This run uses the IHP SG13G2 PDK with a modified .lib file. The gates' delay, capacitance and power values were changed, so the results differ from those of the original IHP SG13G2. The other PDK files (.lef, .gds, wire RC) are unchanged.

`config.mk`:
```
export PLATFORM = ihp-sg13g2
export DESIGN_NAME = pipeline_controller_flat
export DESIGN_NICKNAME = d
export VERILOG_FILES = /design/src/rtl/pipeline_ctrl_pkg.sv /design/src/rtl/pipeline_controller_if.sv /design/src/rtl/pipeline_controller_sat_counter.sv /design/src/rtl/pipeline_controller.sv /design/src/flat_wrapper.sv
export SDC_FILE = /design/constraint.sdc
export NUM_CORES = 1
export LEC_CHECK = 0
export BUFFER_PORTS_ARGS = -buffer_cell sg13g2_buf_2
export CAP_MARGIN = 20
export CORE_MARGIN = 17
export CORE_UTILIZATION = 57
export CTS_CLUSTER_SIZE = 4
export DETAILED_ROUTE_END_ITERATION = 7
export GPL_ROUTABILITY_DRIVEN = 0
export GPL_TIMING_DRIVEN = 1
export LIB_FILES = /design/modified/sg13g2_stdcell_typ_1p20V_25C.lib
export PLACE_DENSITY_LB_ADDON = 0.1
export SKIP_CTS_REPAIR_TIMING = 1
export SYNTH_ARGS = -nofsm -noshare
export SYNTH_HDL_FRONTEND = slang
export SYNTH_HIERARCHICAL = 1
export SYNTH_SLANG_ARGS = --single-unit
```
`constraint.sdc`:
```
create_clock -name clk -period 2.3 [get_ports clk]
set_clock_uncertainty 0.05 [all_clocks]
set_input_delay 0.46 -clock clk [delete_from_list [all_inputs] [get_ports clk]]
set_output_delay 0.46 -clock clk [all_outputs]
set_load 0.05 [all_outputs]
```
`src/rtl/pipeline_ctrl_pkg.sv`:
```
// Shared types and constants for the pipeline hazard/flush controller.
//   pc_sel_t      : PC source select (sequential, branch target, exception vector)
//   REG_D..REG_W  : bit index of each inter-stage register in the control vectors
//                   (0=IF/ID, 1=ID/EX, 2=EX/MEM, 3=MEM/WB)
//   ctrl_state_t  : controller state (normal run, post-exception drain)
package pipeline_ctrl_pkg;

    typedef enum logic [1:0] {
        SEQ        = 2'd0,
        BRANCH     = 2'd1,
        EXC_VECTOR = 2'd2
    } pc_sel_t;

    localparam int REG_D    = 0;
    localparam int REG_E    = 1;
    localparam int REG_M    = 2;
    localparam int REG_W    = 3;
    localparam int NUM_REGS = 4;

    typedef enum logic {
        RUN   = 1'b0,
        DRAIN = 1'b1
    } ctrl_state_t;

endpackage

```
`src/rtl/pipeline_controller_if.sv`:
```
// Bundle of hazard inputs and hold/nullify/PC controls between the pipeline
// and its controller.
//   master : the controller (consumes hazard requests, drives controls)
//   slave  : the pipeline datapath (raises hazard requests, obeys controls)
// Vector bit index follows REG_D/REG_E/REG_M/REG_W from pipeline_ctrl_pkg.
interface pipeline_controller_if
    import pipeline_ctrl_pkg::*;
#(
    parameter int CNT_W = 32
) ();
    logic              load_use_hazard;
    logic              ex_busy;
    logic              mem_wait;
    logic              redirect_valid;
    logic              exception_valid;
    logic              pc_stall;
    pc_sel_t           pc_sel;
    logic [3:0]        stall;
    logic [3:0]        bubble;
    logic [3:0]        nullify;
    logic              redirect_ack;
    logic              mem_timeout;
    logic [CNT_W-1:0]  stall_count;

    modport master (
        input  load_use_hazard, ex_busy, mem_wait, redirect_valid, exception_valid,
        output pc_stall, pc_sel, stall, bubble, nullify, redirect_ack, mem_timeout,
               stall_count
    );

    modport slave (
        output load_use_hazard, ex_busy, mem_wait, redirect_valid, exception_valid,
        input  pc_stall, pc_sel, stall, bubble, nullify, redirect_ack, mem_timeout,
               stall_count
    );
endinterface

```
`src/rtl/pipeline_controller_sat_counter.sv`:
```
// Saturating up-counter with synchronous clear.
//   clk, reset : clock, asynchronous active-low reset
//   inc        : count up by one (ignored once saturated)
//   clr        : synchronous clear, wins over inc
//   count      : current value
//   saturated  : count has reached MAX
module sat_counter #(
    parameter int           W   = 16,
    parameter logic [W-1:0] MAX = '1
) (
    input  logic         clk,
    input  logic         reset,
    input  logic         inc,
    input  logic         clr,
    output logic [W-1:0] count,
    output logic         saturated
);
    logic [W-1:0] count_reg;
    logic [W-1:0] count_next;

    assign saturated = (count_reg == MAX);
    assign count     = count_reg;

    always_comb begin
        count_next = count_reg;
        if (clr) begin
            count_next = '0;
        end else if (inc && !saturated) begin
            count_next = count_reg + W'(1);
        end
    end

    always_ff @(posedge clk or negedge reset) begin
        if (!reset) begin
            count_reg <= '0;
        end else begin
            count_reg <= count_next;
        end
    end
endmodule

```
`src/rtl/pipeline_controller.sv`:
```
// Hazard and flush sequencer for the 5-stage core.
// Decides, every cycle, which inter-stage registers hold (stall = own stage is
// the cause, bubble = held because a later stage holds), which load a nullified
// instruction, whether the PC holds and where it comes from. Priority:
// exception > mem_wait > ex_busy > redirect > load-use. After an exception the
// PC is held and IF/ID nullified for EXC_DRAIN_CYCLES cycles (DRAIN state).
// Also hosts a mem_wait watchdog and a saturating count of PC-stall cycles.
//   clk, reset : clock, asynchronous active-low reset
//   bus        : pipeline_controller_if.master (hazards in, controls out)
module pipeline_controller
    import pipeline_ctrl_pkg::*;
#(
    parameter int EXC_DRAIN_CYCLES   = 2,
    parameter int MEM_TIMEOUT_CYCLES = 255,
    parameter int CNT_W              = 32
) (
    input  logic                         clk,
    input  logic                         reset,
    pipeline_controller_if.master        bus
);
    localparam logic [3:0]  DRAIN_LOAD = 4'(EXC_DRAIN_CYCLES);
    localparam logic [15:0] WD_LIMIT   = 16'(MEM_TIMEOUT_CYCLES);
    localparam logic [15:0] WD_LAST    = 16'(MEM_TIMEOUT_CYCLES - 1);

    ctrl_state_t state_reg;
    logic [3:0]  drain_reg;

    // Rules 2..5, evaluated independently of state; the state decides below
    // which parts of the result reach the outputs.
    logic [3:0] stall_rule;
    logic [3:0] bubble_rule;
    logic [3:0] nullify_rule;
    logic       pc_stall_rule;
    logic       ack_rule;
    pc_sel_t    sel_rule;

    logic take_exc;
    logic draining;

    logic [3:0] stall_out;
    logic [3:0] bubble_out;
    logic [3:0] nullify_out;
    logic       pc_stall_out;

    logic [15:0]      wd_count;
    logic             wd_sat;
    logic [CNT_W-1:0] stall_cnt;
    logic             stall_sat;

    assign take_exc = (state_reg == RUN) && bus.exception_valid;
    assign draining = (state_reg == DRAIN);

    always_comb begin
        stall_rule    = '0;
        bubble_rule   = '0;
        nullify_rule  = '0;
        pc_stall_rule = 1'b0;
        ack_rule      = 1'b0;
        sel_rule      = SEQ;
        if (bus.mem_wait) begin
            stall_rule[REG_M]   = 1'b1;
            bubble_rule[REG_E]  = 1'b1;
            bubble_rule[REG_D]  = 1'b1;
            nullify_rule[REG_W] = 1'b1;
            pc_stall_rule       = 1'b1;
        end else if (bus.ex_busy) begin
            stall_rule[REG_E]   = 1'b1;
            bubble_rule[REG_D]  = 1'b1;
            nullify_rule[REG_M] = 1'b1;
            pc_stall_rule       = 1'b1;
        end else if (bus.redirect_valid) begin
            // Wrong-path D instruction is squashed, so a concurrent load-use
            // hazard is irrelevant and never reached.
            nullify_rule[REG_E] = 1'b1;
            nullify_rule[REG_D] = 1'b1;
            sel_rule            = BRANCH;
            ack_rule            = 1'b1;
        end else if (bus.load_use_hazard) begin
            stall_rule[REG_D]   = 1'b1;
            nullify_rule[REG_E] = 1'b1;
            pc_stall_rule       = 1'b1;
        end
    end

    // Per-register output shaping. An exception flushes everything; DRAIN owns
    // IF/ID (forced nullify, no hold) and leaves downstream registers to the
    // rules. Reset low forces the flush pattern regardless of state.
    genvar gi;
    generate
        for (gi = 0; gi < NUM_REGS; gi++) begin : g_reg
            if (gi == REG_D) begin : g_front
                assign stall_out[gi]   = reset & ~take_exc & ~draining & stall_rule[gi];
                assign bubble_out[gi]  = reset & ~take_exc & ~draining & bubble_rule[gi];
                assign nullify_out[gi] = ~reset | take_exc | draining | nullify_rule[gi];
            end else begin : g_down
                assign stall_out[gi]   = reset & ~take_exc & stall_rule[gi];
                assign bubble_out[gi]  = reset & ~take_exc & bubble_rule[gi];
                assign nullify_out[gi] = ~reset | take_exc | nullify_rule[gi];
            end
        end
    endgenerate

    assign pc_stall_out = ~reset | (~take_exc & (draining | pc_stall_rule));

    assign bus.stall    = stall_out;
    assign bus.bubble   = bubble_out;
    assign bus.nullify  = nullify_out;
    assign bus.pc_stall = pc_stall_out;
    assign bus.pc_sel   = !reset   ? SEQ        :
                          take_exc ? EXC_VECTOR :
                          draining ? SEQ        : sel_rule;
    // The PC is frozen while draining, so a redirect then stays pending.
    assign bus.redirect_ack = reset & ~take_exc & ~draining & ack_rule;

    always_ff @(posedge clk or negedge reset) begin
        if (!reset) begin
            state_reg <= RUN;
            drain_reg <= '0;
        end else begin
            case (state_reg)
                RUN: begin
                    if (bus.exception_valid) begin
                        state_reg <= DRAIN;
                        drain_reg <= DRAIN_LOAD;
                    end
                end
                DRAIN: begin
                    // exception_valid is ignored here.
                    drain_reg <= drain_reg - 4'd1;
                    if (drain_reg <= 4'd1) begin
                        state_reg <= RUN;
                    end
                end
                default: begin
                    state_reg <= RUN;
                    drain_reg <= '0;
                end
            endcase
        end
    end

    // Watchdog: counts consecutive mem_wait cycles and parks at the limit.
    // The pulse marks the cycle whose edge brings the count to the limit.
    sat_counter #(
        .W   (16),
        .MAX (WD_LIMIT)
    ) u_watchdog (
        .clk       (clk),
        .reset     (reset),
        .inc       (bus.mem_wait),
        .clr       (~bus.mem_wait),
        .count     (wd_count),
        .saturated (wd_sat)
    );

    assign bus.mem_timeout = reset & bus.mem_wait & ~wd_sat & (wd_count == WD_LAST);

    sat_counter #(
        .W (CNT_W)
    ) u_stall_counter (
        .clk       (clk),
        .reset     (reset),
        .inc       (pc_stall_out & ~stall_sat),
        .clr       (1'b0),
        .count     (stall_cnt),
        .saturated (stall_sat)
    );

    assign bus.stall_count = stall_cnt;
endmodule

```
`src/flat_wrapper.sv`:
```
// flat-port wrapper written by rule: the top's interface ports become plain ports
module pipeline_controller_flat import pipeline_ctrl_pkg::*;
#(
    parameter int EXC_DRAIN_CYCLES   = 2,
    parameter int MEM_TIMEOUT_CYCLES = 255,
    parameter int CNT_W              = 32
)
  (clk, reset, bus_load_use_hazard, bus_ex_busy, bus_mem_wait, bus_redirect_valid, bus_exception_valid, bus_pc_stall, bus_pc_sel, bus_stall, bus_bubble, bus_nullify, bus_redirect_ack, bus_mem_timeout, bus_stall_count);
  pipeline_controller_if #(.CNT_W(CNT_W)) bus_i ();
  input  logic clk;
  input  logic reset;
  input wire logic [$bits(bus_i.load_use_hazard)-1:0] bus_load_use_hazard;
  input wire logic [$bits(bus_i.ex_busy)-1:0] bus_ex_busy;
  input wire logic [$bits(bus_i.mem_wait)-1:0] bus_mem_wait;
  input wire logic [$bits(bus_i.redirect_valid)-1:0] bus_redirect_valid;
  input wire logic [$bits(bus_i.exception_valid)-1:0] bus_exception_valid;
  output wire logic [$bits(bus_i.pc_stall)-1:0] bus_pc_stall;
  output wire logic [$bits(bus_i.pc_sel)-1:0] bus_pc_sel;
  output wire logic [$bits(bus_i.stall)-1:0] bus_stall;
  output wire logic [$bits(bus_i.bubble)-1:0] bus_bubble;
  output wire logic [$bits(bus_i.nullify)-1:0] bus_nullify;
  output wire logic [$bits(bus_i.redirect_ack)-1:0] bus_redirect_ack;
  output wire logic [$bits(bus_i.mem_timeout)-1:0] bus_mem_timeout;
  output wire logic [$bits(bus_i.stall_count)-1:0] bus_stall_count;
  assign bus_i.load_use_hazard = bus_load_use_hazard;
  assign bus_i.ex_busy = bus_ex_busy;
  assign bus_i.mem_wait = bus_mem_wait;
  assign bus_i.redirect_valid = bus_redirect_valid;
  assign bus_i.exception_valid = bus_exception_valid;
  assign bus_pc_stall = bus_i.pc_stall;
  assign bus_pc_sel = bus_i.pc_sel;
  assign bus_stall = bus_i.stall;
  assign bus_bubble = bus_i.bubble;
  assign bus_nullify = bus_i.nullify;
  assign bus_redirect_ack = bus_i.redirect_ack;
  assign bus_mem_timeout = bus_i.mem_timeout;
  assign bus_stall_count = bus_i.stall_count;
  pipeline_controller #(.EXC_DRAIN_CYCLES(EXC_DRAIN_CYCLES), .MEM_TIMEOUT_CYCLES(MEM_TIMEOUT_CYCLES), .CNT_W(CNT_W)) u_core (.clk(clk), .reset(reset), .bus(bus_i));
endmodule
```
`ihp-sg13g2_excerpts/config.mk`:
```
# Some lines of ihp-sg13g2/config.mk
# A value set with ?= is a default, which the design's own settings replace.
export DONT_USE_CELLS += \
sg13g2_lgcp_1 \
sg13g2_sighold \
sg13g2_slgcp_1 \
sg13g2_dfrbp_2
export IO_PLACER_V ?= Metal2
export IO_PLACER_H ?= Metal3
export CORE_MARGIN ?= 17.5
export PLACE_DENSITY ?= 0.65
export MIN_ROUTING_LAYER    ?= Metal2
export MAX_ROUTING_LAYER    ?= Metal5
```
`ihp-sg13g2_excerpts/tech.lef`:
```
# Some lines of ihp-sg13g2/lef/sg13g2_tech.lef
LAYER Metal2
  TYPE ROUTING ;
  DIRECTION VERTICAL ;
  PITCH 0.48 ;
  WIDTH 0.20 ;
END Metal2
LAYER Metal3
  TYPE ROUTING ;
  DIRECTION HORIZONTAL ;
  PITCH 0.42 ;
  WIDTH 0.20 ;
END Metal3
LAYER Metal4
  TYPE ROUTING ;
  DIRECTION VERTICAL ;
  PITCH 0.48 ;
  WIDTH 0.20 ;
END Metal4
LAYER Metal5
  TYPE ROUTING ;
  DIRECTION HORIZONTAL ;
  PITCH 0.42 ;
  WIDTH 0.20 ;
END Metal5
# Some lines of ihp-sg13g2/lef/sg13g2_stdcell.lef
SITE CoreSite
  CLASS CORE ;
  SIZE 0.48 BY 3.78 ;
END CoreSite
```
`ihp-sg13g2_excerpts/setRC.tcl`:
```
# Some lines of ihp-sg13g2/setRC.tcl
# kohm/um and pF/um, for estimates until the routed wires are extracted.
set_layer_rc -layer Metal2 -resistance 2.53519E-03 -capacitance 1.69121E-04
set_layer_rc -layer Metal3 -resistance 1.54329E-03 -capacitance 1.82832E-04
set_layer_rc -layer Metal4 -resistance 6.31424E-04 -capacitance 1.66454E-04
set_layer_rc -layer Metal5 -resistance 6.84051E-04 -capacitance 8.57431E-05
set_wire_rc -signal -resistance 2.07259E-03 -capacitance 1.73072E-04
set_wire_rc -clock -resistance 2.48603E-03 -capacitance 1.44812E-04
```
`ihp-sg13g2_excerpts/modified/cells.lib`:
```
/* modified .lib (not the original values) */
/* An excerpt, not the whole library; the values are the modified ones that the flow read. It holds,
   for a selection of cell families, the type with the most instances after synthesis (run 1). Some
   cells of the worst setup path after synthesis (run 1) are included. Delay tables are given for
   some arcs of that path, cut to the rows and columns near its slews and loads. Of an arc's
   conditions, only those that set its delay on the path are kept. Further tables are examples, with
   their first few index points only. Everything else is left out. */
/* /design/modified/sg13g2_stdcell_typ_1p20V_25C.lib (modified) */
library (sg13g2_stdcell_typ_1p20V_25C) {
  delay_model : table_lookup;
  capacitive_load_unit (1,pf);
  leakage_power_unit : "1pW";
  time_unit : "1ns";
  voltage_unit : "1V";
  nom_voltage : 1.2;
  power_lut_template (POWER_7x7ds1) {
    variable_1 : input_transition_time;
    variable_2 : total_output_net_capacitance;
  }
  lu_table_template (TIMING_DELAY_7x7ds1) {
    variable_1 : input_net_transition;
    variable_2 : total_output_net_capacitance;
  }
  power_lut_template (passive_POWER_7x1ds1) {
    variable_1 : input_transition_time;
  }
  cell (sg13g2_a21oi_1) {
    area : 9.072;
    cell_leakage_power : 96.1607;
    pin (Y) {
      direction : "output";
      function : "!((A1*A2)+B1)";
      max_capacitance : 0.3;
      timing () {
        related_pin : "B1";
        timing_sense : negative_unate;
        timing_type : combinational;
        when : "(A1 * !A2)";
        cell_fall (TIMING_DELAY_7x7ds1) {
          index_1 ("0.0186, 0.0966, 0.174");
          index_2 ("0.001, 0.0234");
          values ( \
            "0.0215933, 0.0721225", \
            "0.042727, 0.116907", \
            "0.0539731, 0.150368" \
          );
        }
      }
    }
    pin (A1) {
      direction : "input";
      capacitance : 0.00256183;
    }
    pin (A2) {
      direction : "input";
      capacitance : 0.00259207;
    }
    pin (B1) {
      direction : "input";
      capacitance : 0.00244655;
    }
  }
  cell (sg13g2_and3_2) {
    area : 12.7008;
    pin (X) {
      direction : "output";
      function : "(A*B*C)";
      max_capacitance : 0.6;
      timing () {
        related_pin : "B";
        timing_sense : positive_unate;
        timing_type : combinational;
        cell_rise (TIMING_DELAY_7x7ds1) {
          index_1 ("0.174, 0.3294, 0.6408");
          index_2 ("0.001, 0.0468");
          values ( \
            "0.226144, 0.340575", \
            "0.277204, 0.396111", \
            "0.353187, 0.480943" \
          );
        }
      }
    }
    pin (A) {
      direction : "input";
      capacitance : 0.00280991;
    }
    pin (B) {
      direction : "input";
      capacitance : 0.00277636;
    }
    pin (C) {
      direction : "input";
      capacitance : 0.00278062;
    }
  }
  cell (sg13g2_and4_1) {
    area : 14.5152;
    cell_leakage_power : 72.9163;
    pin (X) {
      direction : "output";
      function : "(A*B*C*D)";
      max_capacitance : 0.3;
    }
    pin (A) {
      direction : "input";
      capacitance : 0.00260675;
    }
    pin (B) {
      direction : "input";
      capacitance : 0.00274537;
    }
    pin (C) {
      direction : "input";
      capacitance : 0.00274031;
    }
    pin (D) {
      direction : "input";
      capacitance : 0.00274907;
    }
  }
  cell (sg13g2_buf_1) {
    area : 7.2576;
    cell_leakage_power : 51.849;
    pin (X) {
      direction : "output";
      function : "A";
      max_capacitance : 0.3;
    }
    pin (A) {
      direction : "input";
      capacitance : 0.00190125;
    }
  }
  cell (sg13g2_buf_2) {
    area : 9.072;
    pin (X) {
      direction : "output";
      function : "A";
      max_capacitance : 0.6;
      timing () {
        related_pin : "A";
        timing_sense : positive_unate;
        timing_type : combinational;
        cell_rise (TIMING_DELAY_7x7ds1) {
          index_1 ("0.174, 0.3294, 0.6408");
          index_2 ("0.001, 0.0468, 0.078");
          values ( \
            "0.11891, 0.192333, 0.236555", \
            "0.15432, 0.232014, 0.275516", \
            "0.202946, 0.290626, 0.333672" \
          );
        }
      }
    }
    pin (A) {
      direction : "input";
      capacitance : 0.00220018;
    }
  }
  cell (sg13g2_dfrbpq_1) {
    area : 48.9888;
    cell_leakage_power : 413.518;
    pin (Q) {
      direction : "output";
      function : "IQ";
      max_capacitance : 0.3;
      timing () {
        related_pin : "CLK";
        timing_sense : non_unate;
        timing_type : rising_edge;
        cell_rise (TIMING_DELAY_7x7ds1) {
          index_1 ("0.0186, 0.0966, 0.174");
          index_2 ("0.0648, 0.108");
          values ( \
            "0.498378, 0.6753", \
            "0.554476, 0.731515", \
            "0.592255, 0.769239" \
          );
        }
      }
    }
    pin (CLK) {
      direction : "input";
      capacitance : 0.00290816;
      internal_power () {
        rise_power (passive_POWER_7x1ds1) {
          index_1 ("0.0186, 0.0966, 0.174");
          values ( \
            "0.00872697, 0.0084218, 0.00844265" \
          );
        }
      }
    }
    pin (D) {
      direction : "input";
      capacitance : 0.0014906;
    }
    pin (RESET_B) {
      direction : "input";
      capacitance : 0.00534099;
    }
    ff (IQ,IQN) {
      clear : "RESET_B'";
      clocked_on : "CLK";
      next_state : "D";
    }
  }
  cell (sg13g2_inv_1) {
    area : 5.4432;
    cell_leakage_power : 55.4428;
    pin (Y) {
      direction : "output";
      function : "!(A)";
      max_capacitance : 0.3;
      timing () {
        related_pin : "A";
        timing_sense : negative_unate;
        timing_type : combinational;
        cell_rise (TIMING_DELAY_7x7ds1) {
          index_1 ("0.0186, 0.0966, 0.174");
          index_2 ("0.001, 0.0234");
          values ( \
            "0.0308471, 0.127345", \
            "0.0597501, 0.191068", \
            "0.074189, 0.241545" \
          );
        }
      }
    }
    pin (A) {
      direction : "input";
      capacitance : 0.0026954;
    }
  }
  cell (sg13g2_mux2_1) {
    area : 18.144;
    cell_leakage_power : 105.926;
    pin (X) {
      direction : "output";
      function : "(!S*A0)+(S*A1)";
      max_capacitance : 0.3;
      timing () {
        related_pin : "A0";
        timing_sense : positive_unate;
        timing_type : combinational;
        cell_rise (TIMING_DELAY_7x7ds1) {
          index_1 ("0.0186, 0.0966, 0.174");
          index_2 ("0.001, 0.0234, 0.039");
          values ( \
            "0.099536, 0.188509, 0.244435", \
            "0.144279, 0.233672, 0.289719", \
            "0.174726, 0.265244, 0.321472" \
          );
        }
      }
    }
    pin (A0) {
      direction : "input";
      capacitance : 0.0025303;
    }
    pin (A1) {
      direction : "input";
      capacitance : 0.002625;
    }
    pin (S) {
      direction : "input";
      capacitance : 0.00459578;
    }
  }
  cell (sg13g2_nand2_1) {
    area : 7.2576;
    cell_leakage_power : 35.7481;
    pin (Y) {
      direction : "output";
      function : "!(A*B)";
      max_capacitance : 0.3;
      timing () {
        related_pin : "B";
        timing_sense : negative_unate;
        timing_type : combinational;
        cell_fall (TIMING_DELAY_7x7ds1) {
          index_1 ("0.0186, 0.0966, 0.174");
          index_2 ("0.001, 0.0234");
          values ( \
            "0.0525913, 0.192263", \
            "0.0895416, 0.24759", \
            "0.110957, 0.294539" \
          );
        }
      }
    }
    pin (A) {
      direction : "input";
      capacitance : 0.0032611;
    }
    pin (B) {
      direction : "input";
      capacitance : 0.00336528;
    }
  }
  cell (sg13g2_nor2_1) {
    area : 7.2576;
    cell_leakage_power : 53.071;
    pin (Y) {
      direction : "output";
      function : "!(A+B)";
      max_capacitance : 0.3;
      internal_power () {
        related_pin : "B";
        rise_power (POWER_7x7ds1) {
          index_1 ("0.0186, 0.0966, 0.174");
          index_2 ("0.001, 0.0234");
          values ( \
            "0.00111646, 0.00132528", \
            "0.00107476, 0.00119868", \
            "0.00115178, 0.00118762" \
          );
        }
      }
    }
    pin (A) {
      direction : "input";
      capacitance : 0.00270621;
    }
    pin (B) {
      direction : "input";
      capacitance : 0.00259796;
    }
  }
  cell (sg13g2_nor4_2) {
    area : 21.7728;
    pin (Y) {
      direction : "output";
      function : "!(A+B+C+D)";
      max_capacitance : 0.6;
      timing () {
        related_pin : "D";
        timing_sense : negative_unate;
        timing_type : combinational;
        cell_rise (TIMING_DELAY_7x7ds1) {
          index_1 ("0.3294, 0.6408, 1.263");
          index_2 ("0.001, 0.0468");
          values ( \
            "0.122939, 0.42787", \
            "0.157796, 0.525625", \
            "0.209014, 0.669914" \
          );
        }
      }
    }
    pin (A) {
      direction : "input";
      capacitance : 0.0051254;
    }
    pin (B) {
      direction : "input";
      capacitance : 0.00508827;
    }
    pin (C) {
      direction : "input";
      capacitance : 0.00504813;
    }
    pin (D) {
      direction : "input";
      capacitance : 0.00492523;
    }
  }
  cell (sg13g2_o21ai_1) {
    area : 9.072;
    cell_leakage_power : 79.7832;
    pin (Y) {
      direction : "output";
      function : "!((A1+A2)*B1)";
      max_capacitance : 0.3;
      timing () {
        related_pin : "A1";
        timing_sense : negative_unate;
        timing_type : combinational;
        cell_rise (TIMING_DELAY_7x7ds1) {
          index_1 ("0.0186, 0.0966");
          index_2 ("0.001, 0.0234, 0.039");
          values ( \
            "0.0755309, 0.252699, 0.374012", \
            "0.107744, 0.289316, 0.410949" \
          );
        }
      }
      internal_power () {
        related_pin : "B1";
        rise_power (POWER_7x7ds1) {
          index_1 ("0.0186, 0.0966, 0.174");
          index_2 ("0.001, 0.0234, 0.039");
          values ( \
            "0.0009839, 0.00128227, 0.00127784", \
            "0.000894797, 0.00114514, 0.00116778", \
            "0.000980941, 0.0010611, 0.00114032" \
          );
        }
      }
    }
    pin (A1) {
      direction : "input";
      capacitance : 0.00357384;
    }
    pin (A2) {
      direction : "input";
      capacitance : 0.00354104;
    }
    pin (B1) {
      direction : "input";
      capacitance : 0.00340221;
    }
  }
  cell (sg13g2_or3_1) {
    area : 12.7008;
    cell_leakage_power : 49.9884;
    pin (X) {
      direction : "output";
      function : "(A+B+C)";
      max_capacitance : 0.3;
    }
    pin (A) {
      direction : "input";
      capacitance : 0.00293148;
    }
    pin (B) {
      direction : "input";
      capacitance : 0.00285622;
    }
    pin (C) {
      direction : "input";
      capacitance : 0.00271548;
    }
  }
  cell (sg13g2_or4_1) {
    area : 14.5152;
    pin (X) {
      direction : "output";
      function : "(A+B+C+D)";
      max_capacitance : 0.3;
      timing () {
        related_pin : "C";
        timing_sense : positive_unate;
        timing_type : combinational;
        cell_rise (TIMING_DELAY_7x7ds1) {
          index_1 ("0.0186, 0.0966, 0.174, 0.3294");
          index_2 ("0.001, 0.0234, 0.039");
          values ( \
            "0.0632132, 0.130249, 0.173918", \
            "0.102769, 0.170499, 0.214187", \
            "0.128953, 0.197958, 0.241579", \
            "0.166645, 0.238558, 0.282223" \
          );
        }
      }
    }
    pin (A) {
      direction : "input";
      capacitance : 0.00292427;
    }
    pin (B) {
      direction : "input";
      capacitance : 0.00282178;
    }
    pin (C) {
      direction : "input";
      capacitance : 0.00278476;
    }
    pin (D) {
      direction : "input";
      capacitance : 0.00269199;
    }
  }
  cell (sg13g2_tielo) {
    area : 7.2576;
    cell_leakage_power : 28.924;
    pin (L_LO) {
      direction : "output";
      function : "0";
    }
  }
  cell (sg13g2_xor2_1) {
    area : 14.5152;
    cell_leakage_power : 153.398;
    pin (X) {
      direction : "output";
      function : "(A^B)";
      max_capacitance : 0.3;
      timing () {
        related_pin : "A";
        timing_sense : non_unate;
        timing_type : combinational;
        cell_rise (TIMING_DELAY_7x7ds1) {
          index_1 ("0.0186, 0.0966, 0.174");
          index_2 ("0.001, 0.0234, 0.039");
          values ( \
            "0.0734077, 0.238334, 0.351291", \
            "0.109175, 0.279709, 0.393034", \
            "0.131062, 0.314538, 0.428811" \
          );
        }
      }
    }
    pin (A) {
      direction : "input";
      capacitance : 0.00563036;
    }
    pin (B) {
      direction : "input";
      capacitance : 0.0050329;
    }
  }
}
```
# results with the modified .lib
[The excerpt's cells in the synthesized netlist (run 1)]
Cells by type
  dfrbpq_1: number 53, total area 2596.4 um2
  nor2_1: number 42, total area 304.8 um2
  nand2_1: number 30, total area 217.7 um2
  o21ai_1: number 27, total area 244.9 um2
  a21oi_1: number 20, total area 181.4 um2
  or3_1: number 14, total area 177.8 um2
  inv_1: number 14, total area 76.2 um2
  buf_1: number 12, total area 87.1 um2
  mux2_1: number 10, total area 181.4 um2
  xor2_1: number 9, total area 130.6 um2
  and4_1: number 8, total area 116.1 um2
  or4_1: number 6, total area 87.1 um2
  nor4_2: number 2, total area 43.5 um2
  and3_2: number 2, total area 25.4 um2
  buf_2: number 2, total area 18.1 um2
  tielo: number 1, total area 7.3 um2
  types not in the excerpt (17): number 99, total area 1028.7 um2
  total: number 351, total area 5524.8 um2

[Worst setup path after synthesis (run 1), arc by arc]
No wires, ideal clock.
Launch
  path kind: reg-to-reg
  launch clock arrival: 0.0000 ns
Arcs
  dfrbpq_1: arc CLK to Q, edges rise to rise, input transition 0.0000 ns, fanout 7, output load 0.0694 pF, arc delay 0.5037 ns, output arrival 0.5037 ns
  and3_2: arc B to X, edges rise to rise, input transition 0.4253 ns, fanout 3, output load 0.0105 pF, arc delay 0.3259 ns, output arrival 0.8296 ns
  nand3_1: arc C to Y, edges rise to fall, input transition 0.0748 ns, fanout 6, output load 0.0186 pF, arc delay 0.2775 ns, output arrival 1.1072 ns
  nor4_2: arc D to Y, edges fall to rise, input transition 0.3477 ns, fanout 4, output load 0.0105 pF, arc delay 0.1890 ns, output arrival 1.2962 ns
  buf_2: arc A to X, edges rise to rise, input transition 0.1785 ns, fanout 10, output load 0.0324 pF, arc delay 0.1704 ns, output arrival 1.4666 ns
  a21oi_1: arc B1 to Y, edges rise to fall, input transition 0.0805 ns, fanout 1, output load 0.0030 pF, arc delay 0.0445 ns, output arrival 1.5111 ns
  buf_4: arc A to X, edges fall to fall, input transition 0.0488 ns, fanout 7, output load 0.0222 pF, arc delay 0.0926 ns, output arrival 1.6037 ns
  nand3_1: arc B to Y, edges fall to rise, input transition 0.0330 ns, fanout 5, output load 0.0137 pF, arc delay 0.1085 ns, output arrival 1.7122 ns
  or4_1: arc C to X, edges rise to rise, input transition 0.1788 ns, fanout 3, output load 0.0085 pF, arc delay 0.1534 ns, output arrival 1.8656 ns
  buf_4: arc A to X, edges rise to rise, input transition 0.0514 ns, fanout 10, output load 0.0328 pF, arc delay 0.1157 ns, output arrival 1.9812 ns
  or4_1: arc C to X, edges rise to rise, input transition 0.0508 ns, fanout 1, output load 0.0035 pF, arc delay 0.0871 ns, output arrival 2.0683 ns
  nand2_1: arc B to Y, edges rise to fall, input transition 0.0383 ns, fanout 1, output load 0.0015 pF, arc delay 0.0651 ns, output arrival 2.1334 ns
End of the path
  arrival: 2.1334 ns
  data required time: 2.0569 ns
  slack: -0.0765 ns

# results with the modified .lib
==> flow_summary.toml, run 1 <==
[run]
drv_cap = 0

[sta]
worst_slew_pin_slew_ns = 0.404
tns_ns = 0
setup_viol_count_final = 0
period_share_pct = 92.8
drv_fanout = 0
fin_crit_ns = 2.13
max-slew-margin-rel_pct = 83.9
slew_viol_final = 0
rsz0062_at_grt = "no"
hold_violations = 0
fmax_ghz = 0.469

[worst_setup_path]
critPathArrivalTime_ns = 1.62
cp.required_ns = 1.79
worstSetupPathType = "flip-flop to output port"
critPathLaunchType = "flip-flop"
worstSetupEndpointType = "output port"
reg2reg_slack_ns = 0.17
crit_fanout = 7

[finish]
fillers = 469
drive_gt1_share_pct = 21.4
syn2layout_area_growth_pct = 13.5
diodes = 0
fin_cells = 429
largest_reg_flops = 32
fin_nets = 431

[floorplan]
ios = 56
dieArea_um2 = 17500
num_rows = 25
n_tap_cell = 0
core_um2 = 9250
die-width_um = 132
start_util_pct = 59.7
die_y_um = 132

[logic_synthesis]
synth_area_leaders = "dfrbpq_1, nor2_1, o21ai_1, nand2_1, a21oi_1"
synth_cell_types = 33
synth_area_per_cell_um2 = 15.7
synth_seq_area_share_pct = 47.0
ys_ff_latch = 53
synth_top_area_cell = "dfrbpq_1"
yosys_warnings = 6
syn_inst = 351
synth_area_um2 = 5520
yosys.area.top_type_share_pct = 47.0

[power]
p_per_area_nw_per_um2 = 252
swShare_pct = 23.9
power.combinational.fraction_pct = 11.1
pwr-share-clk_pct = 20.9
pwr-share-seq_pct = 68.0
p_switching_w = 0.000377
p_leak_nw = 118
internal_power_w = 0.00120
ir_drop_mv = 3.40

[clock_network]
cts.htree.levels = 3
cts.reportedPaths.clkPinSlew_ns = 0.05
cts_root_buf = "buf_4"
cts_tree = "built"
clock_latency_ns = 0.23
cts.sinks = 53
cts_buffers = 9
clock_path_buffers = 2

[detailed_routing]
wl_per_cell_um = 23.7
dr.pass1.iters = 4
drc_errors = 0
drtIter0Drc = 180
via_count = 2673
antenna_left = 0
routed_via_density = 6.23
wl_um = 10200

[grt]
antenna_found_initial = 0
grt_first_pass_wirelength_um = 16500
grt_pass1_vias = 2754
grt_max_degree = 46
grt.total_usage_pct = 8.08
grt_overflow = 0

[place]
dp_hpwl_um = 7790
numPortBuffers = 52
dp.cells = 413

[status]
status = "complete, no violations"

[hold_path]
hold_class = "flip-flop to flip-flop"
## cell usage after synthesis, drive strengths merged
| master | n |
|---|---|
| a21oi | 20 |
| mux2 | 10 |
| a22oi | 1 |
| nand2b | 4 |
| or2 | 1 |
| and4 | 8 |
| tielo | 1 |
| xnor2 | 5 |
| nand3b | 1 |
| buf | 19 |
| nand2 | 30 |
| nor2 | 43 |
| dfrbpq | 53 |
| nand4 | 14 |
| nor4 | 8 |
| nor2b | 12 |
| or4 | 6 |
| or3 | 16 |
| a21o | 2 |
| and2 | 8 |
| xor2 | 9 |
| inv | 14 |
| nand3 | 15 |
| o21ai | 27 |
| nor3 | 20 |
| and3 | 4 |
## critical path, stage by stage, from the launching register on
cell and delay (ns):
dfrbpq_1 0.36, nand4_1 0.12, buf_1 0.14, or2_1 0.17
nor2_1 0.08, or4_1 0.19, nor4_1 0.16, buf_2 0.19
## through the flow
stage          area [µm²]  hold WS, ns  total power (W)  setup slack, ns  util [%]
2_1_floorplan        5580        0.338          0.00121          0.00171         -
3_3_place_gp         6070        0.362          0.00126            0.198      65.5
3_5_place_dp         6070        0.363          0.00126            0.172      65.5
4_1_cts              6270        0.387          0.00159            0.160      67.7
5_1_grt              6270        0.408          0.00165           0.0105      67.7
6_report             6270        0.387          0.00158            0.166      67.7
## path summary, 6_finish.rpt
kind                                                  start                                to  cells past startpoint
max in group asynchronous                             reset  u_core/u_stall_counter/count[19]                      5
setup reg to reg           u_core/u_stall_counter/count[25]  u_core/u_stall_counter/count[26]                     10
hold reg to reg            u_core/u_stall_counter/count[15]  u_core/u_stall_counter/count[15]                      2
min in group asynchronous                             reset   u_core/u_stall_counter/count[0]                      2
hold / removal             u_core/u_stall_counter/count[15]  u_core/u_stall_counter/count[15]                      2
setup / recovery                 u_core/u_watchdog/count[0]                   bus_mem_timeout                      7
## metal layers
| layer | routed length, µm | global-route usage, % |
|---|---|---|
| Metal4 | 215 | 0 |
| Metal2 | 5150 | 19.7 |
| Metal3 | 4800 | 13.4 |
| Metal5 | 0 | 0 |
## final cells by class
cell class	instances	area [µm²]	area share, %
Inverter	14	76.2	1.22
Clock buffer	16	203	3.24
Timing Repair Buffer	78	660	10.5
Multi-Input combinational cell	264	2670	42.5
Sequential cell	53	2630	42.0
Tie cell	4	29.0	0.463
## cells by family (layout without fill, tap and decap cells)
| logic type | Yosys count | after routing | synth area share (%) |
|---|---|---|---|
| XOR/XNOR | 14 | 14 | 3.68 |
| buffers and inverters | 33 | 108 | 4.60 |
| multiplexers | 10 | 10 | 3.28 |
| other | 1 | 4 | 0.131 |
| AO/OA/AOI/OAI | 50 | 50 | 8.37 |
| AND/OR/NAND/NOR | 190 | 190 | 32.9 |
| flip-flops | 53 | 53 | 47.0 |
## power by group through the flow
stage	combinational [W]	sequential, W	clock (W)
floorplan	0.000114	0.00109	0
global placement	0.000168	0.00109	0
detailed placement	0.000172	0.00109	0
CTS	0.000173	0.00107	0.000338
global route	0.000193	0.00108	0.000375
finish	0.000175	0.00108	0.000330
## layout by cell type, fill, tap and decap left out, types with 5 or more instances in the layout
cell type and count:
a21oi_1 20, and2_1 8, and4_1 8, buf_1 30, buf_2 52, buf_4 12
dfrbpq_1 33, dfrbpq_2 20, inv_1 14, mux2_1 10, nand2_1 30, nand3_1 15
nand4_1 14, nor2_1 42, nor2b_1 12, nor3_1 19, nor4_1 6, o21ai_1 27
or3_1 14, or4_1 6, xnor2_1 5, xor2_1 9
(Power assumes the default switching activity.)
==> run 2: changes to the inputs <==
--- a/config.mk
+++ b/config.mk
@@ -7,7 +7,6 @@
 export LEC_CHECK = 0
 export BUFFER_PORTS_ARGS = -buffer_cell sg13g2_buf_2
 export CAP_MARGIN = 20
-export CORE_MARGIN = 17
 export CORE_UTILIZATION = 57
 export CTS_CLUSTER_SIZE = 4
 export DETAILED_ROUTE_END_ITERATION = 7
# results with the modified .lib
==> flow_summary.toml, run 2 (synthesis results as in run 1) <==
[status]
status = "complete, no violations"

[clock_network]
cts.reportedPaths.clkPinSlew_ns = 0.05
cts_root_buf = "buf_4"
clock_latency_ns = 0.23
clock_path_buffers = 2
cts.sinks = 53
cts_tree = "built"
cts_buffers = 9
cts.htree.levels = 3

[hold_path]
hold_end = "u_core/u_stall_counter/count[15]"
worstHoldStart = "u_core/u_stall_counter/count[15]"
hold_class = "flip-flop to flip-flop"
whs_path_depth = 2

[grt]
grt_first_pass_wirelength_um = 16500
grt_overflow = 0
grt_max_degree = 46
grt_pass1_vias = 2782
antenna_found_initial = 0
grt.total_usage_pct = 8.03

[worst_setup_path]
crit_chain = "and4_1 > nand4_1 > nor4_2 > a21oi_1 > nand3_1 > buf_1 > or3_2 > buf_1 > or4_1 > nand2_1"
cp_slowest_cell = "dfrbpq_2"
crit_fanout = 8
cp.required_ns = 2.30
worst_path_most_repeated_cell = "buf_1"
r2r-end = "u_core/u_stall_counter/count[26]"
slowest_delay_ns = 0.31
reg2reg_slack_ns = 0.18
critPathArrivalTime_ns = 2.11
worstSetupPathType = "flip-flop to flip-flop"
worstSetupEndpointType = "flip-flop"
critPathLaunchType = "flip-flop"
reg2reg_depth = 10
worstReg2RegStart = "u_core/u_stall_counter/count[30]"

[sta]
drv_fanout = 0
slew_viol_final = 0
worst_slew_pin_slew_ns = 0.458
fmax_ghz = 0.473
max-slew-margin-rel_pct = 81.7
tns_ns = 0
hold_violations = 0
fin_crit_ns = 2.12
setup_viol_count_final = 0
period_share_pct = 92.0
rsz0062_at_grt = "no"

[power]
p_per_area_nw_per_um2 = 252
p_leak_nw = 118
ir_drop_mv = 5.96
total_power_w = 0.00158

[floorplan]
die_y_um = 133
die-width_um = 133
core_um2 = 9250
start_util_pct = 59.7
n_tap_cell = 0
num_rows = 25
ios = 56
dieArea_um2 = 17800

[finish]
fin_nets = 429
diodes = 0
final_cell_mix = "buf_2, nor2_1, dfrbpq_1, nand2_1, buf_1"
largest_reg_flops = 32
fillers = 467
layout_commonest_cell = "buf_2"
syn2layout_area_growth_pct = 13.3
drive_gt1_share_pct = 22.0

[detailed_routing]
via_count = 2653
drtIter0Drc = 205
drc_errors = 0
wl_per_cell_um = 23.6
dr.pass1.iters = 4
wl_um = 10100
routed_via_density = 6.21
antenna_left = 0

[run]
drv_cap = 0

[place]
dp_hpwl_um = 7660
numPortBuffers = 52
## run 2: cell types whose count changed in the layout (fill, tap and decap cells not counted)
| cell | previous run | this run |
|---|---|---|
| and4_2 | 0 | 2 |
| buf_1 | 30 | 28 |
| and4_1 | 8 | 6 |
## run 2: worst max-delay path by stage
stage / slack, ns / startpoint / end
after floorplan: 0.002 / u_core/u_stall_counter/count[18] / u_core/u_stall_counter/count[29]
after global placement: 0.20 / bus_redirect_valid / u_core/u_stall_counter/count[9]
after detailed placement: 0.17 / u_core/u_stall_counter/count[16] / u_core/u_stall_counter/count[26]
after CTS: 0.13 / u_core/u_stall_counter/count[16] / u_core/u_stall_counter/count[26]
after global routing: 0.006 / u_core/u_stall_counter/count[28] / u_core/u_stall_counter/count[26]
final: 0.18 / u_core/u_stall_counter/count[30] / u_core/u_stall_counter/count[26]
## run 2: critical path: cells and delay by family, from the launching register on
kind / cells / cell delay [ns]
AO/OA/AOI/OAI: 1 / 0.08
buffers and inverters: 2 / 0.31
flip-flops: 1 / 0.31
AND/OR/NAND/NOR: 7 / 1.22
## run 2: layout make-up
type / count / area [µm²] / share of cell area (%)
multi-input combinational: 264 / 2670 / 42.7
inverter: 14 / 76.2 / 1.22
tie: 4 / 29.0 / 0.464
timing repair buffer: 76 / 646 / 10.3
sequential: 53 / 2630 / 42.1
clock buffer: 16 / 203 / 3.25
## run 2: power by group
group / total [W] / internal, W / switching, W
sequential: 0.00107 / 0.00104 / 0.0000372
combinational: 0.000175 / 0.0000447 / 0.000130
clock: 0.000330 / 0.000122 / 0.000208
total: 0.00158 / 0.00120 / 0.000376
## run 2: per-layer routing
metal | wire length, µm | global-route usage (%) | part of all wire [%] | up-vias
Metal1 | - | - | - | 1410
Metal3 | 4810 | 13.9 | 48 | 17
Metal2 | 5160 | 18.8 | 51 | 1226
Metal4 | 106 | 0 | 1.1 | 0
Metal5 | 0 | 0 | 0 | -
## run 2: per-stage QoR
step	util (%)	std cells	instance area (µm²)	setup WS [ns]	hold slack, ns
2_1_floorplan	-	354	5580	0.00171	0.338
3_3_place_gp	65.4	411	6050	0.203	0.355
3_5_place_dp	65.4	411	6050	0.171	0.359
4_1_cts	67.6	427	6250	0.132	0.387
5_1_grt	67.6	427	6260	0.00557	0.414
6_report	67.6	427	6260	0.185	0.387
==> run 3: changes to the inputs <==
--- a/config.mk
+++ b/config.mk
@@ -5,9 +5,10 @@
 export SDC_FILE = /design/constraint.sdc
 export NUM_CORES = 1
 export LEC_CHECK = 0
+export ABC_AREA = 1
 export BUFFER_PORTS_ARGS = -buffer_cell sg13g2_buf_2
 export CAP_MARGIN = 20
-export CORE_UTILIZATION = 57
+export CORE_UTILIZATION = 58
 export CTS_CLUSTER_SIZE = 4
 export DETAILED_ROUTE_END_ITERATION = 7
 export GPL_ROUTABILITY_DRIVEN = 0
# results with the modified .lib
==> flow_summary.toml, run 3 <==
[floorplan]
die_y_um = 137
start_util_pct = 60.8
num_rows = 26
ios = 56
core_um2 = 10000
dieArea_um2 = 18900
n_tap_cell = 0
die-width_um = 137

[logic_synthesis]
ys_ff_latch = 53
yosys.area.top_type_share_pct = 42.7
yosysMostFrequentCell = "nor2_1"
synth_area_um2 = 6080
yosys_warnings = 6
syn_inst = 457
synth_area_leaders = "dfrbpq_1, nor2_1, nor3_1, inv_1, nor4_2"
synth_cell_types = 24
synth_seq_area_share_pct = 42.7
synth_area_per_cell_um2 = 13.3
synth_commonest_cells = "nor2_1, nor3_1, inv_1, dfrbpq_1, buf_1"
ys.flop_type = "dfrbpq_1"
synth_top_area_cell = "dfrbpq_1"

[grt]
use_metal2_pct = 22.4
antenna_found_initial = 0
grt_first_pass_wirelength_um = 18300
grt_overflow = 0
grt_pass1_vias = 3117
globalRoutemetal3Util_pct = 11.4
grt_max_degree = 62
grtUsagemetal4_pct = 0
top_usage_layer = "Metal2"
grt.total_usage_pct = 8.09

[hold_path]
hold_class = "flip-flop to flip-flop"

[detailed_routing]
antenna_left = 0
via_count = 3169
routed_via_density = 5.46
wl_per_cell_um = 18.9
dr.pass1.iters = 4
drtIter0Drc = 155
wl_um = 11000
drc_errors = 0

[clock_network]
cts_tree = "built"
clock_latency_ns = 0.23
cts.reportedPaths.clkPinSlew_ns = 0.05
cts_root_buf = "buf_4"
cts.sinks = 53
cts.htree.levels = 3
clock_path_buffers = 2
cts_buffers = 9

[power]
p_per_area_nw_per_um2 = 284
p_leak_nw = 116
ir_drop_mv = 3.82

[sta]
period_share_pct = 127
slew_viol_final = 0
worst_slew_pin_slew_ns = 0.262
fmax_ghz = 0.341
final.setup.worst_slack_ns = -0.629
max-slew-margin-rel_pct = 89.5
setup_viol_count_final = 32
fin_crit_ns = 2.93
hold_violations = 0
tns_ns = -18.68
rsz0062_at_grt = "yes"
drv_fanout = 0

[finish]
layout_commonest_cell = "nor2_1"
drive_gt1_share_pct = 24.7
syn2layout_area_growth_pct = 18.6
largest_reg_flops = 32
diodes = 0
post-route-util_pct = 72.0
finalInstanceArea_um2 = 7200
fillers = 499
final_cell_mix = "nor2_1, nor3_1, buf_1, inv_1, buf_2"
fin_nets = 582

[worst_setup_path]
crit_chain = "inv_1 > nor4_2 > nand3_1 > nor4_2 > nand2_2 > nor4_2 > nand2_2 > nor4_2 > nand2_2 > nor4_2 > nand2_2 > nor4_2 > nand2_2 > nor4_2 > nor3_2 > inv_2 > a21oi_2 > nor2_2 > buf_2 > nor2_1 > nor2_1"
slowest_delay_ns = 0.28
cp_slowest_cell = "dfrbpq_2"
critPathLaunchType = "flip-flop"
crit_fanout = 8
critPathArrivalTime_ns = 2.93
cp_num_buf_inv = 3
crit_family = "simple AND/OR/NAND/NOR gates"
worstSetupPathType = "flip-flop to flip-flop"
worst_path_most_repeated_cell = "nor4_2"
cp.required_ns = 2.30
worstSetupEndpointType = "flip-flop"

[status]
violations = "negative setup slack"
status = "complete, but fails checks"

[place]
numPortBuffers = 52
dp_hpwl_um = 8610
placed_area_um2 = 6930

[run]
drv_cap = 0
[run 3: changes by cell type in the layout (fill, tap and decap cells not counted), sizes merged, moves of 10 or more]
cell and change:
inv +59, o21ai -24, or3 -16, nand3 -12
nor2 +101, a21oi -10, nor3 +70, nand4 -14
mux2 -10, buf +47
[run 3: cell families (layout without fill, tap and decap cells)]
kind of cell	count (synthesis)	after routing	synth area share [%]
flip-flops	53	53	42.7
buffers and inverters	92	212	9.82
AND/OR/NAND/NOR	297	297	45.0
other	1	4	0.119
AO/OA/AOI/OAI	14	14	2.33
[run 3: cell type report]
cell class / count / area (µm²) / area share, %
Multi-Input combinational cell: 311 / 2910 / 40.4
Sequential cell: 53 / 2610 / 36.2
Timing Repair Buffer: 123 / 1030 / 14.3
Inverter: 73 / 430 / 5.97
Clock buffer: 16 / 203 / 2.82
Tie cell: 4 / 29.0 / 0.403
[run 3: worst min-delay path, cell delays in order (launching register included)]
cell	delay, ns
dfrbpq_1	0.29
nor2_1	0.07
nor3_1	0.04
[run 3: worst paths after layout]
check | startpoint | end | slack (ns) | depth (start not counted)
min in group asynchronous | reset | u_core/drain_reg[2] | 0.49 | 1
max in group asynchronous | reset | u_core/u_stall_counter/count[13] | 0.95 | 4
min reg2reg | u_core/u_watchdog/count[5] | u_core/u_watchdog/count[5] | 0.39 | 2
min | u_core/u_watchdog/count[5] | u_core/u_watchdog/count[5] | 0.39 | 2
max | u_core/u_stall_counter/count[3] | u_core/u_stall_counter/count[2] | -0.63 | 21
max reg2reg | u_core/u_stall_counter/count[3] | u_core/u_stall_counter/count[2] | -0.63 | 21
[run 3: metrics by stage]
| step | power (W) | hold WS, ns | instances | worst slack [ns] |
|---|---|---|---|---|
| finish | 0.00204 | 0.386 | 580 | -0.629 |
| global route | 0.00215 | 0.398 | 580 | -0.918 |
| CTS | 0.00205 | 0.388 | 577 | -0.645 |
| detailed placement | 0.00172 | 0.363 | 561 | -0.617 |
| global placement | 0.00171 | 0.354 | 561 | -0.495 |
| floorplan | 0.00156 | 0.336 | 460 | -1.00 |
[run 3: report_power, final]
| part | internal (W) | switching [W] | total [W] |
|---|---|---|---|
| Clock | 0.000122 | 0.000208 | 0.000330 |
| Combinational | 0.000111 | 0.000413 | 0.000524 |
| Sequential | 0.00112 | 0.0000658 | 0.00119 |
| Total | 0.00136 | 0.000687 | 0.00204 |
[run 3: per-layer routing]
metal   wire length (µm)  up-vias  share of wire, %
Metal3              4400       57                40
Metal5                 0        -                 0
Metal2              6310     1393                58
Metal1                 -     1719                 -
Metal4               246        0               2.2
